**src/rtl/clock_divider_multi.sv**
```systemverilog
// Multi-channel clock divider: each channel makes a registered square wave and a
// one-cycle end-of-period tick from clk50, with run-time divisor, enable, reload and sync.
module clock_divider_multi #(
    parameter int CHANNELS    = 2,
    parameter int WIDTH       = 16,
    parameter int DEFAULT_DIV = 500
) (
    input  logic                      clk50,
    input  logic                      rst_n,
    input  logic [CHANNELS-1:0]       en,
    input  logic [CHANNELS*WIDTH-1:0] div_in,
    input  logic [CHANNELS-1:0]       div_load,
    input  logic                      sync,
    output logic [CHANNELS-1:0]       clk_out,
    output logic [CHANNELS-1:0]       tick,
    output logic [CHANNELS-1:0]       pending
);

    for (genvar k = 0; k < CHANNELS; k++) begin : g_ch
        logic [WIDTH-1:0] slice;
        logic [WIDTH-1:0] d_q, d_n;
        logic [WIDTH-1:0] p_q, p_n;
        logic [WIDTH-1:0] cnt_q, cnt_n;
        logic [WIDTH-1:0] high_n;
        logic             run_q, run_n;
        logic             pend_q, pend_n;
        logic             clk_q, clk_n;
        logic             tick_q, tick_n;
        logic             last;

        assign slice = div_in[k*WIDTH +: WIDTH];

        always_comb begin
            d_n    = d_q;
            p_n    = p_q;
            cnt_n  = cnt_q;
            run_n  = run_q;
            pend_n = pend_q;
            clk_n  = 1'b0;
            tick_n = 1'b0;
            high_n = '0;
            // A running channel always holds a nonzero divisor, but guard D-1 anyway.
            last   = (d_q == '0) || (cnt_q == d_q - 1'b1);

            if (!en[k]) begin
                // Stop: a pending reload survives, an idle load applies at once.
                run_n = 1'b0;
                cnt_n = '0;
                if (div_load[k]) d_n = slice;
            end else if (!run_q) begin
                if (div_load[k]) d_n = slice;
                if (d_n != '0) begin
                    run_n = 1'b1;
                    cnt_n = '0;
                end
            end else if (last || sync) begin
                // Period boundary (natural or forced): the newest divisor takes effect here.
                cnt_n  = '0;
                pend_n = 1'b0;
                if (div_load[k]) begin
                    d_n = slice;
                end else if (pend_q) begin
                    d_n = p_q;
                end
                if (d_n == '0) run_n = 1'b0;
            end else begin
                cnt_n = cnt_q + 1'b1;
                if (div_load[k]) begin
                    p_n    = slice;
                    pend_n = 1'b1;
                end
            end

            if (run_n) begin
                high_n = d_n - (d_n >> 1);
                clk_n  = (cnt_n < high_n);
                tick_n = (cnt_n == d_n - 1'b1);
            end
        end

        always_ff @(posedge clk50 or negedge rst_n) begin
            if (!rst_n) begin
                d_q    <= WIDTH'(DEFAULT_DIV);
                p_q    <= '0;
                cnt_q  <= '0;
                run_q  <= 1'b0;
                pend_q <= 1'b0;
                clk_q  <= 1'b0;
                tick_q <= 1'b0;
            end else begin
                d_q    <= d_n;
                p_q    <= p_n;
                cnt_q  <= cnt_n;
                run_q  <= run_n;
                pend_q <= pend_n;
                clk_q  <= clk_n;
                tick_q <= tick_n;
            end
        end

        assign clk_out[k] = clk_q;
        assign tick[k]    = tick_q;
        assign pending[k] = pend_q;
    end

endmodule

```
**config.mk**
```make
export PLATFORM = asap7
export DESIGN_NAME = clock_divider_multi
export DESIGN_NICKNAME = d
export VERILOG_FILES = /design/src/rtl/clock_divider_multi.sv
export SDC_FILE = /design/constraint.sdc
export NUM_CORES = 1
export LEC_CHECK = 0
export ABC_AREA = 1
export BUFFER_PORTS_ARGS = -buffer_cell BUFx2_ASAP7_75t_R
export CAP_MARGIN = 20
export CELL_PAD_IN_SITES_DETAIL_PLACEMENT = 1
export CELL_PAD_IN_SITES_GLOBAL_PLACEMENT = 1
export CORE_MARGIN = 1
export CORE_UTILIZATION = 45
export CORNER = TC
export CTS_BUF_LIST = BUFx4_ASAP7_75t_R BUFx8_ASAP7_75t_R
export CTS_CLUSTER_DIAMETER = 50
export DETAILED_ROUTE_END_ITERATION = 16
export GPL_TIMING_DRIVEN = 0
export PLACE_DENSITY = 0.8
export SETUP_SLACK_MARGIN = 2.0
export SLEW_MARGIN = 30
export SYNTH_ARGS = -nofsm -noshare
export SYNTH_HDL_FRONTEND = slang
export SYNTH_SLANG_ARGS = --single-unit
export TNS_END_PERCENT = 20
```
**constraint.sdc**
```tcl
# times in ps, capacitances in fF
create_clock -name clk50 -period 1200 [get_ports clk50]
set_input_delay 360 -clock clk50 [delete_from_list [all_inputs] [get_ports clk50]]
set_output_delay 360 -clock clk50 [all_outputs]
set_load 3 [all_outputs]
```
==> metrics.md, run 1 <==
| Metric | Value |
|---|---|
| WP data arrival | 916 ps |
| RR Endpoint | g_ch[0].clk_q |
| RSZ-0062 raised after global routing | no |
| Core area | 426 um2 |
| R2R depth | 24 |
| WL/cell | 2.29 um |
| Die height | 22.8 um |
| # rows | 76 |
| Hold path start | g_ch[0].p_q[12] |
| Worst Clk Skew | 6.14 ps |
| Area of the multi-input gates | 136 um2 |
| Syn_area_per_cell | 0.113 um2 |
| Fmax | 1.16 GHz |
| Period utilisation layout | 72.0% |
| Worst-Margin Slew | 106 ps |
| Full die area | 518 um2 |
| Sequential element share of the synthesized area | 20.3% |
| Die Span X | 22.8 um |
| Post-Place Setup Slack | 266 ps |
| Peak supply drop | 0.000630 V |
| Final antenna-violating net count | 0 |
| Worst-Skew Late Latency | 73 ps |
| Hold path endpoint | g_ch[0].p_q[12] |
| DR top layer | M5 |
| M2 WL | 1.88 mm |
| # fillers | 3106 |
| Share of layout cells above drive strength 1 | 25.0% |
| Syn Inst Count | 1717 |
| Hold slack | 71.1 ps |
| Top_reg_cell synth | DFFASRHQNx1 |
| Pin count of the biggest net entering global routing | 49 |
| Final WL | 4.65 mm |
| Layout area overhead | 7.44% |
| Final hold viol count | 0 |
| Vias | 14.8k |
| M4 wire length | 379 um |
| Req. time, crit path | 1252 ps |
| Most frequent cell after synthesis | INVx1 |
| Vias in the first global route | 14.1k |
| Post-DP Area | 207 um2 |
| Largest area contributor in the netlist | DFFASRHQNx1 |
| Drt pass-1 iters | 4 |
| Critical path peak fanout | 10 |
| Share of the synthesized area in the top cell type | 20.3% |
| Top post-synthesis cells by count | 273 x INVx1, 227 x NAND2x1, 195 x NOR2x1 |
| Fin cells | 2032 |
| Status | completed |
| Max Slew Vio Count | 0 |
| First-pass GRT wire length | 7.21 mm |
| Clock buffer depth | 2 |
| Design area | 209 um2 |
| Total CTS buffers | 9 |
| Unique cell type count in the Yosys netlist | 42 |
| Iteration-0 DRC Markers | 253 |
| Crit Path Class | primary input to register |
| Dpl cells | 2018 |
| Post-CTS Setup Bufs | 0 |
| H-tree depth | 3 |
| Worst-path clk slew | 29 ps |
| Synth top area cells | DFFASRHQNx1 20%, NAND2x1 10%, AOI21x1 9.0% |
| Hold path depth | 2 |
| Clock Tree Root | BUFx4 |
| Inserted Diodes | 0 |
| Initial core utilization | 45.6% |
| FF-to-FF Start | g_ch[0].d_q[4] |
| CTS tree | done |
| Synth warnings | 1 |
| Syn Std Cell Area | 194 um2 |
| Ys async rst share | 100% |
| CP Launch Type | primary input |
| Reg2reg setup slack | 484 ps |
| Yosys reg bits | 104 |
| WL M3 | 2.32 mm |
| Final min period | 864 ps |
| Clock sinks | 104 |
| CTS resizes | 0 |
| Final setup vio count | 0 |
| DPL Wire Length | 3.91 mm |
| Gp weighted congestion | 0.621 |
| Hold Buf Count CTS | 0 |
| Leak pwr | 145 nW |
| Tot GR Track Use | 11.0% |
| Cell Pwr Density | 2050 mW/mm2 |
| I/O pin count | 45 |
| Tightest Hold Check Type | register to register |
| Slew headroom | 66.8% |
| Post-layout nets | 1916 |
| CP endpoint kind | register |
| Vias per cell | 7.28 |
| Gr ovfl total | 0 |
| Max-Cap Viols | 0 |
| FF/Latch Area | 39.4 um2 |
| Setup slack after layout | 336 ps |
| Total negative setup slack | 0 ps |
| # DRC | 0 |
| Port buffer count | 44 |
==> stage by stage <==
step                utilization [%]  power, mW
detailed placement             48.7      0.376
CTS                            49.0      0.428
global route                   49.0      0.445
finish                         49.0      0.427
floorplan                         -      0.341
global placement               48.5      0.371
==> layer usage <==
metal	track usage, %	vias to the layer above
M1	-	5720
M6	0	0
M2	27.0	8325
M7	0	-
M5	1.71	0
M3	23.1	678
M4	1.40	66
==> layout by cell type, fill, tap and decap left out, types with 5 or more instances in the layout <==
| cell type | instances |
|---|---|
| NAND3x1 | 29 |
| NOR3x1 | 21 |
| AO21x1 | 67 |
| OR2x2 | 14 |
| INVx2 | 11 |
| OA21x2 | 60 |
| NOR2x2 | 12 |
| OR3x1 | 23 |
| NOR2x1 | 195 |
| AOI22x1 | 5 |
| AND2x2 | 84 |
| DFFASRHQNx1 | 104 |
| OA211x2 | 5 |
| INVx1 | 273 |
| OR4x1 | 6 |
| AND5x1 | 9 |
| XNOR2x2 | 20 |
| BUFx2 | 105 |
| XOR2x2 | 101 |
| AND4x1 | 19 |
| AOI21x1 | 150 |
| OAI21x1 | 94 |
| NAND2x1 | 227 |
| NAND2x2 | 24 |
| AND3x1 | 31 |
| AO32x1 | 38 |
| TIEHIx1 | 104 |
| BUFx4 | 11 |
| BUFx6f | 6 |
==> worst max path at each step <==
| stage | endpoint | start | slack, ps |
|---|---|---|---|
| after floorplan | g_ch[0].clk_q | en[0] | 370 |
| after detailed placement | g_ch[1].clk_q | en[1] | 266 |
| after global routing | g_ch[1].clk_q | en[1] | 319 |
| after CTS | g_ch[0].clk_q | en[0] | 345 |
| final | g_ch[0].clk_q | en[0] | 336 |
| after global placement | g_ch[0].clk_q | en[0] | 272 |
==> worst max-delay path, stage by stage <==
cell and delay [ps]:
BUFx2 22, INVx1 22, NOR2x1 56, INVx1 57, BUFx2 53, AND2x2 35, INVx1 12, OAI21x1 12
NOR2x1 28, NAND2x1 30, NAND2x1 37, NAND3x1 16, OAI21x1 30, AOI21x1 20, NAND2x1 19, AOI21x1 13
NOR2x1 13, NOR2x1 19, NAND3x1 19, NOR2x1 18, NOR2x2 14
==> power breakdown <==
part / internal [mW] / total (mW) / switching [mW] / leakage (nW)
clock: 0.0177 / 0.0534 / 0.0357 / 1.59
sequential: 0.0880 / 0.0994 / 0.0114 / 16.8
combinational: 0.107 / 0.275 / 0.168 / 126
==> cell type report <==
type                       count  area share (%)
multi-input combinational   1252            65.1
sequential                   104            18.9
inverter                     285            6.08
buffer                        75            2.99
tie                          104            2.18
tap                          152            2.13
timing repair buffer          46            1.98
clock buffer                  11           0.538
clock inverter                 3           0.119
==> state kept, by name, indices dropped and copies added (netlist names) <==
| signal | flops |
|---|---|
| g_ch.clk_q | 2 |
| g_ch.run_q | 2 |
| g_ch.tick_q | 2 |
| g_ch.p_q | 32 |
| g_ch.d_q | 32 |
| g_ch.cnt_q | 32 |
| g_ch.pend_q | 2 |
==> kinds of logic (layout without fill, tap and decap cells) <==
kind of cell               count (synthesis)  count (layout)  synth area share (%)
DFF                                      104             104                  20.3
adders and majority gates                  1               1                0.0676
xor gates and xnor gates                 124             124                  10.3
AOI/OAI and AO/OA                        427             427                  24.5
and+or+nand+nor                          700             700                  35.1
buffers and inverters                    360             420                  9.75
other                                      1             104                0.0225
Note: power is estimated with default switching activity, not from simulation.
==> run 2: changes to the inputs <==
--- a/config.mk
+++ b/config.mk
@@ -5,7 +5,7 @@
 export SDC_FILE = /design/constraint.sdc
 export NUM_CORES = 1
 export LEC_CHECK = 0
-export ABC_AREA = 1
+export ABC_AREA = 0
 export BUFFER_PORTS_ARGS = -buffer_cell BUFx2_ASAP7_75t_R
 export CAP_MARGIN = 20
 export CELL_PAD_IN_SITES_DETAIL_PLACEMENT = 1
==> constraint.sdc (replaced) <==
# times in ps, capacitances in fF
create_clock -name clk50 -period 864 [get_ports clk50]
set_input_delay 259.2 -clock clk50 [delete_from_list [all_inputs] [get_ports clk50]]
set_output_delay 259.2 -clock clk50 [all_outputs]
set_load 3 [all_outputs]
==> run 2 against run 1 <==
Against the previous run:
- synthesized cell count shrank 28%
- synthesized area shrank 21%
- total power grew 4.7%
- largest power group unchanged
==> metrics.md, run 2 <==
| Metric | Value |
|---|---|
| Top_reg_cell synth | DFFASRHQNx1 |
| Final min period | 810 ps |
| Drt pass-1 iters | 4 (unchanged) |
| Max Slew Vio Count | 0 (unchanged) |
| Critical-path cell list | AND5x2 -> XNOR2x2 -> OR5x1 -> OR5x1 -> NOR3x1 -> OA21x2 -> BUFx3 -> AOI221x1 -> INVx3 -> AND5x2 -> AND3x2 -> XNOR2x1 -> XNOR2x2 -> AO221x1 -> AO221x1 -> OA211x2 -> OR5x1 -> AND3x2 |
| Worst Clk Skew | 7.27 ps (+1.13 ps) |
| Clock Tree Root | BUFx4 |
| Worst-path clk slew | 34 ps (+4 ps) |
| Die Span X | 20.4 um (-10%) |
| CP max-delay cell | DFFASRHQNx1 |
| Die height | 20.4 um (-10%) |
| Synth warnings | 1 (unchanged) |
| Req. time, crit path | 936 ps (-316 ps) |
| Crit Path Class | register to register |
| Largest area contributor in the netlist | DFFASRHQNx1 |
| Status | completed |
| Final antenna-violating net count | 0 (unchanged) |
| Core area | 338 um2 (-21%) |
| Most frequent cells in the layout | 157 x INVx1, 126 x AO21x1, 113 x BUFx2 |
| Layout area overhead | 9.13% |
| Max-Cap Viols | 0 (unchanged) |
| Total CTS buffers | 9 (unchanged) |
| # fillers | 2376 (-24%) |
| Ys async rst share | 100% (unchanged) |
| Clock sinks | 104 (unchanged) |
| H-tree depth | 3 (unchanged) |
| Unique cell type count in the Yosys netlist | 49 (+17%) |
| Peak supply drop | 0.000774 V (+23%) |
| Vias in the first global route | 11.2k (-20%) |
| Most used cell, CP | OR5x1 |
| Period utilisation layout | 93.8% |
| DPL Wire Length | 3.01 mm (-23%) |
| CTS resizes | 0 (unchanged) |
| Dpl cells | 1526 (-24%) |
| Hold Buf Count CTS | 0 (unchanged) |
| Sequential element share of the synthesized area | 25.8% (+5.4 points) |
| Core Util, Final | 49.4% (+0.41 points) |
| Final WL | 3.79 mm (-18%) |
| Top post-synthesis cells by count | 157 x INVx1, 126 x AO21x1, 104 x DFFASRHQNx1 |
| Leak pwr | 122 nW (-16%) |
| Critical path peak fanout | 10 (unchanged) |
| Post-CTS Setup Bufs | 0 (unchanged) |
| WP data arrival | 882 ps (-34 ps) |
| Iteration-0 DRC Markers | 314 (+24%) |
| CTS tree | done |
| Synth top area cells | DFFASRHQNx1 26%, XNOR2x2 10%, AO21x1 7.2% |
| Slew headroom | 68.5% (+1.8 points) |
| Syn Std Cell Area | 153 um2 (-21%) |
| Final setup vio count | 0 (unchanged) |
| Most common cell after layout, fill and taps aside | INVx1 |
| Share of layout cells above drive strength 1 | 35.6% (+11 points) |
| Gp weighted congestion | 0.584 (-5.9%) |
| # DRC | 0 (unchanged) |
| # rows | 68 (-11%) |
| Tot GR Track Use | 11.0% (about the same) |
| Tightest Hold Check Type | register to register |
| Top Registers | g_ch.cnt_q x32, g_ch.d_q x32, g_ch.p_q x32 |
| Worst-Skew Late Latency | 74 ps (about the same) |
| Syn Inst Count | 1244 (-28%) |
| Post-layout nets | 1440 (-25%) |
| Clock buffer depth | 2 (unchanged) |
| First-pass GRT wire length | 5.79 mm (-20%) |
| Full die area | 418 um2 (-19%) |
| Final hold viol count | 0 (unchanged) |
| Gr ovfl total | 0 (unchanged) |
| Share of the synthesized area in the top cell type | 25.8% (+5.4 points) |
| Yosys reg bits | 104 (unchanged) |
| Fin cells | 1541 (-24%) |
| CP endpoint kind | register |
| Vias | 12.0k (-19%) |
| Pin count of the biggest net entering global routing | 47 (-4.1%) |
| Port buffer count | 41 (-6.8%) |
| Cell Pwr Density | 2680 mW/mm2 (+31%) |
| CP Launch Type | register |
| Fmax | 1.23 GHz |
| Total negative setup slack | 0 ps (unchanged) |
| Initial core utilization | 45.3% (-0.33 points) |
| Hold slack | 57.2 ps (-13.8 ps) |
| Slowest stage delay, CP | 94 ps (+37 ps) |
| Syn_area_per_cell | 0.123 um2 (+8.9%) |
| Inserted Diodes | 0 (unchanged) |
| Most frequent cell after synthesis | INVx1 |
| I/O pin count | 45 (unchanged) |
| RSZ-0062 raised after global routing | no |
| Worst-Margin Slew | 101 ps (-5.67 ps) |
| WL/cell | 2.46 um (+7.5%) |
| Vias per cell | 7.78 (+6.9%) |
[run 2: final timing paths]
path                                 from          endpoint  slack, ps  cells after the start
max                        g_ch[0].d_q[0]     g_ch[0].clk_q         54                     18
min                        g_ch[0].p_q[2]    g_ch[0].p_q[2]         57                      1
max reg2reg                g_ch[0].d_q[0]     g_ch[0].clk_q         54                     18
max in group asynchronous           rst_n    g_ch[1].d_q[4]        571                      2
min reg2reg                g_ch[0].p_q[2]    g_ch[0].p_q[2]         57                      1
min in group asynchronous           rst_n  g_ch[0].cnt_q[2]        180                      1
[run 2: metrics by stage]
stage | cell area (um2) | power, mW | setup WS (ps)
after floorplan | 158 | 0.334 | 36.2
after global placement | 165 | 0.365 | -1.18
after detailed placement | 165 | 0.369 | -4.64
after CTS | 167 | 0.447 | 60.6
after global routing | 167 | 0.462 | 40.9
final | 167 | 0.447 | 54.0
[run 2: power breakdown]
part           internal, mW  total (mW)  switching [mW]  leakage [nW]
clock                0.0265      0.0806          0.0541          1.95
combinational         0.111       0.223           0.112           102
sequential            0.128       0.144          0.0159          17.5
total                 0.266       0.447           0.182           122
[run 2: kinds of logic after synthesis]
family	synth area share (%)
compound gates	27.3
xor+xnor	13.0
fa+ha+maj	0.514
buf+inv	8.91
flops	25.8
other cells	0.0286
simple gates	24.4
[run 2: area by class of cell]
class                           count  area [um2]  share of cell area, %
Clock buffer                       10        1.09                  0.655
Inverter                          161        7.13                   4.27
Sequential cell                   104        39.4                   23.6
Tap cell                          136        3.97                   2.37
Tie cell                          104        4.55                   2.72
Buffer                             84        6.52                   3.90
Clock inverter                      5       0.510                  0.305
Multi-Input combinational cell    894         100                   59.8
Timing Repair Buffer               43        3.91                   2.34
[run 2: routing by layer]
metal	wire length, um	vias up	track usage [%]
M5	49	0	1.61
M1	-	4512	-
M7	0	-	0
M3	2140	551	25.8
M4	259	48	2.03
M2	1340	6881	23.3
M6	0	0	0
[run 2: worst max-delay path, delay by kind of cell, from the launching register on]
kind,cells,cell delay (ps)
flip-flops,1,94
AND/OR/NAND/NOR,8,357
AO/OA/AOI/OAI,5,189
XOR/XNOR,3,107
buffers and inverters,2,51
==> run 3: changes to the inputs <==
--- a/config.mk
+++ b/config.mk
@@ -18,6 +18,7 @@
 export DETAILED_ROUTE_END_ITERATION = 16
 export GPL_TIMING_DRIVEN = 0
 export PLACE_DENSITY = 0.8
+export RECOVER_POWER = 50
 export SETUP_SLACK_MARGIN = 2.0
 export SLEW_MARGIN = 30
 export SYNTH_ARGS = -nofsm -noshare
==> run 3 against run 2 <==
Against the previous run:
- global-route usage is the same
- setup slack lost 11 ps
- die area is the same
- cell area shrank 0.58%
- final cell count is the same
- fmax shrank 1.3%
- clock skew shrank 0.080 ps
- clock power shrank 0.6%
- largest cell class unchanged
==> metrics.md, run 3 (synthesized netlist as in run 2, its figures left out) <==
| Metric | Value |
|---|---|
| H-tree depth | 3 (unchanged) |
| Max Slew Vio Count | 0 (unchanged) |
| Share of layout cells above drive strength 1 | 35.5% (-0.071 points) |
| Worst Clk Skew | 7.19 ps (-0.0805 ps) |
| Fin cells | 1541 (unchanged) |
| Slew headroom | 28.5% (-40 points) |
| Vias | 12.0k (-0.0083%) |
| Most frequent cells in the layout | 157 x INVx1, 126 x AO21x1, 117 x BUFx2 |
| Clock buffer depth | 2 (unchanged) |
| Core area | 338 um2 (unchanged) |
| Final hold viol count | 0 (unchanged) |
| Post-layout nets | 1440 (unchanged) |
| Peak supply drop | 0.000774 V (about the same) |
| RSZ-0062 raised after global routing | no |
| Drt pass-1 iters | 4 (unchanged) |
| Hold Buf Count CTS | 0 (unchanged) |
| Period utilisation layout | 95.0% (+1.2 points) |
| Gr ovfl total | 0 (unchanged) |
| # DRC | 0 (unchanged) |
| Tot GR Track Use | 11.0% (unchanged) |
| CTS resizes | 0 (unchanged) |
| Hold path start | g_ch[0].p_q[2] |
| Leak pwr | 120 nW (-1.2%) |
| Post-CTS Setup Bufs | 0 (unchanged) |
| DPL Wire Length | 3.01 mm (unchanged) |
| Max-Cap Viols | 0 (unchanged) |
| Final WL | 3.79 mm (about the same) |
| Vias in the first global route | 11.2k (unchanged) |
| Final min period | 821 ps (+10.5 ps) |
| Total CTS buffers | 9 (unchanged) |
| Worst-Skew Late Latency | 74 ps (about the same) |
| Full die area | 418 um2 (unchanged) |
| WP data arrival | 892 ps (+10 ps) |
| CTS tree | done |
| Pin count of the biggest net entering global routing | 47 (unchanged) |
| # rows | 68 (unchanged) |
| I/O pin count | 45 (unchanged) |
| WL/cell | 2.46 um (about the same) |
| Post-DP Area | 165 um2 (unchanged) |
| Cell Pwr Density | 2680 mW/mm2 (+0.13%) |
| CP endpoint kind | register |
| Design area | 166 um2 (-0.58%) |
| Total negative setup slack | 0 ps (unchanged) |
| Critical path peak fanout | 10 (unchanged) |
| Req. time, crit path | 935 ps (about the same) |
| Setup slack after layout | 43.4 ps (-10.5 ps) |
| Gp weighted congestion | 0.584 (unchanged) |
| Hold path depth | 1 (unchanged) |
| Hold slack | 56.6 ps (-0.590 ps) |
| Final setup vio count | 0 (unchanged) |
| RR Endpoint | g_ch[0].clk_q |
| FF-to-FF Start | g_ch[0].d_q[0] |
| Hold path endpoint | g_ch[0].p_q[2] |
| Initial core utilization | 45.3% (unchanged) |
| First-pass GRT wire length | 5.79 mm (unchanged) |
| Iteration-0 DRC Markers | 357 (+14%) |
| Die height | 20.4 um (unchanged) |
| Die Span X | 20.4 um (unchanged) |
| Worst-path clk slew | 33 ps (about the same) |
| Worst-Margin Slew | 229 ps (+128 ps) |
| Post-Place Setup Slack | -4.64 ps (unchanged) |
| Tightest Hold Check Type | register to register |
| CP Launch Type | register |
| Clock sinks | 104 (unchanged) |
| Tot Pwr | 0.445 mW (-0.45%) |
| Layout area overhead | 8.50% |
| Vias per cell | 7.78 (about the same) |
| Fmax | 1.22 GHz (-1.3%) |
| Dpl cells | 1526 (unchanged) |
| Crit Path Class | register to register |
| R2R depth | 18 (unchanged) |
| Final antenna-violating net count | 0 (unchanged) |
| Top Registers | g_ch.cnt_q x32, g_ch.d_q x32, g_ch.p_q x32 |
| Reg2reg setup slack | 43 ps (-11 ps) |
| Status | completed |
| Most common cell after layout, fill and taps aside | INVx1 |
| Core Util, Final | 49.1% (-0.28 points) |
| Port buffer count | 41 (unchanged) |
| Inserted Diodes | 0 (unchanged) |
| Clock Tree Root | BUFx4 |
run 3: cell types whose count changed in the layout (fill, tap and decap cells not counted):
cell and delta:
BUFx24 -2, AND5x1 +1, AND5x2 -1, BUFx2 +4, BUFx3 -1, BUFx5 -1
run 3: worst max path at each step:
stage / startpoint / to / slack, ps / depth (start not counted)
floorplan: div_load[1] / g_ch[1].tick_q / 36 / 17
global placement: div_load[1] / g_ch[1].tick_q / -1 / 17
detailed placement: div_load[1] / g_ch[1].tick_q / -5 / 17
CTS: g_ch[0].d_q[0] / g_ch[0].clk_q / 61 / 18
global route: g_ch[0].d_q[0] / g_ch[0].clk_q / 30 / 18
finish: g_ch[0].d_q[0] / g_ch[0].clk_q / 43 / 18
run 3: final cells by class:
class                      instances  area, um2
clock buffer                      10       1.09
fill                            2382        172
sequential                       104       39.4
tie                              104       4.55
buffer                            84       6.50
multi-input combinational        894       99.8
clock inverter                     5      0.510
timing repair buffer              43       3.13
tap                              136       3.97
inverter                         161       7.13
run 3: critical path, stage by stage, from the launching register on:
cell and delay (ps):
DFFASRHQNx1 92, AND5x1 65, XNOR2x2 43, OR5x1 48, OR5x1 56, NOR3x1 33, OA21x2 30, BUFx3 28
AOI221x1 58, INVx3 23, AND5x2 57, AND3x2 41, XNOR2x1 28, XNOR2x2 40, AO221x1 30, AO221x1 33
OA211x2 37, OR5x1 47, AND3x2 20
run 3: power by group:
group          switching, mW  internal [mW]
combinational          0.112          0.110
clock                 0.0537         0.0265
sequential            0.0157          0.128
total                  0.181          0.264
run 3: layer usage:
metal	wire length (um)	track usage (%)
M2	1340	23.3
M3	2130	25.8
M4	264	2.03
M5	50	1.61
M6	0	0
M7	0	0
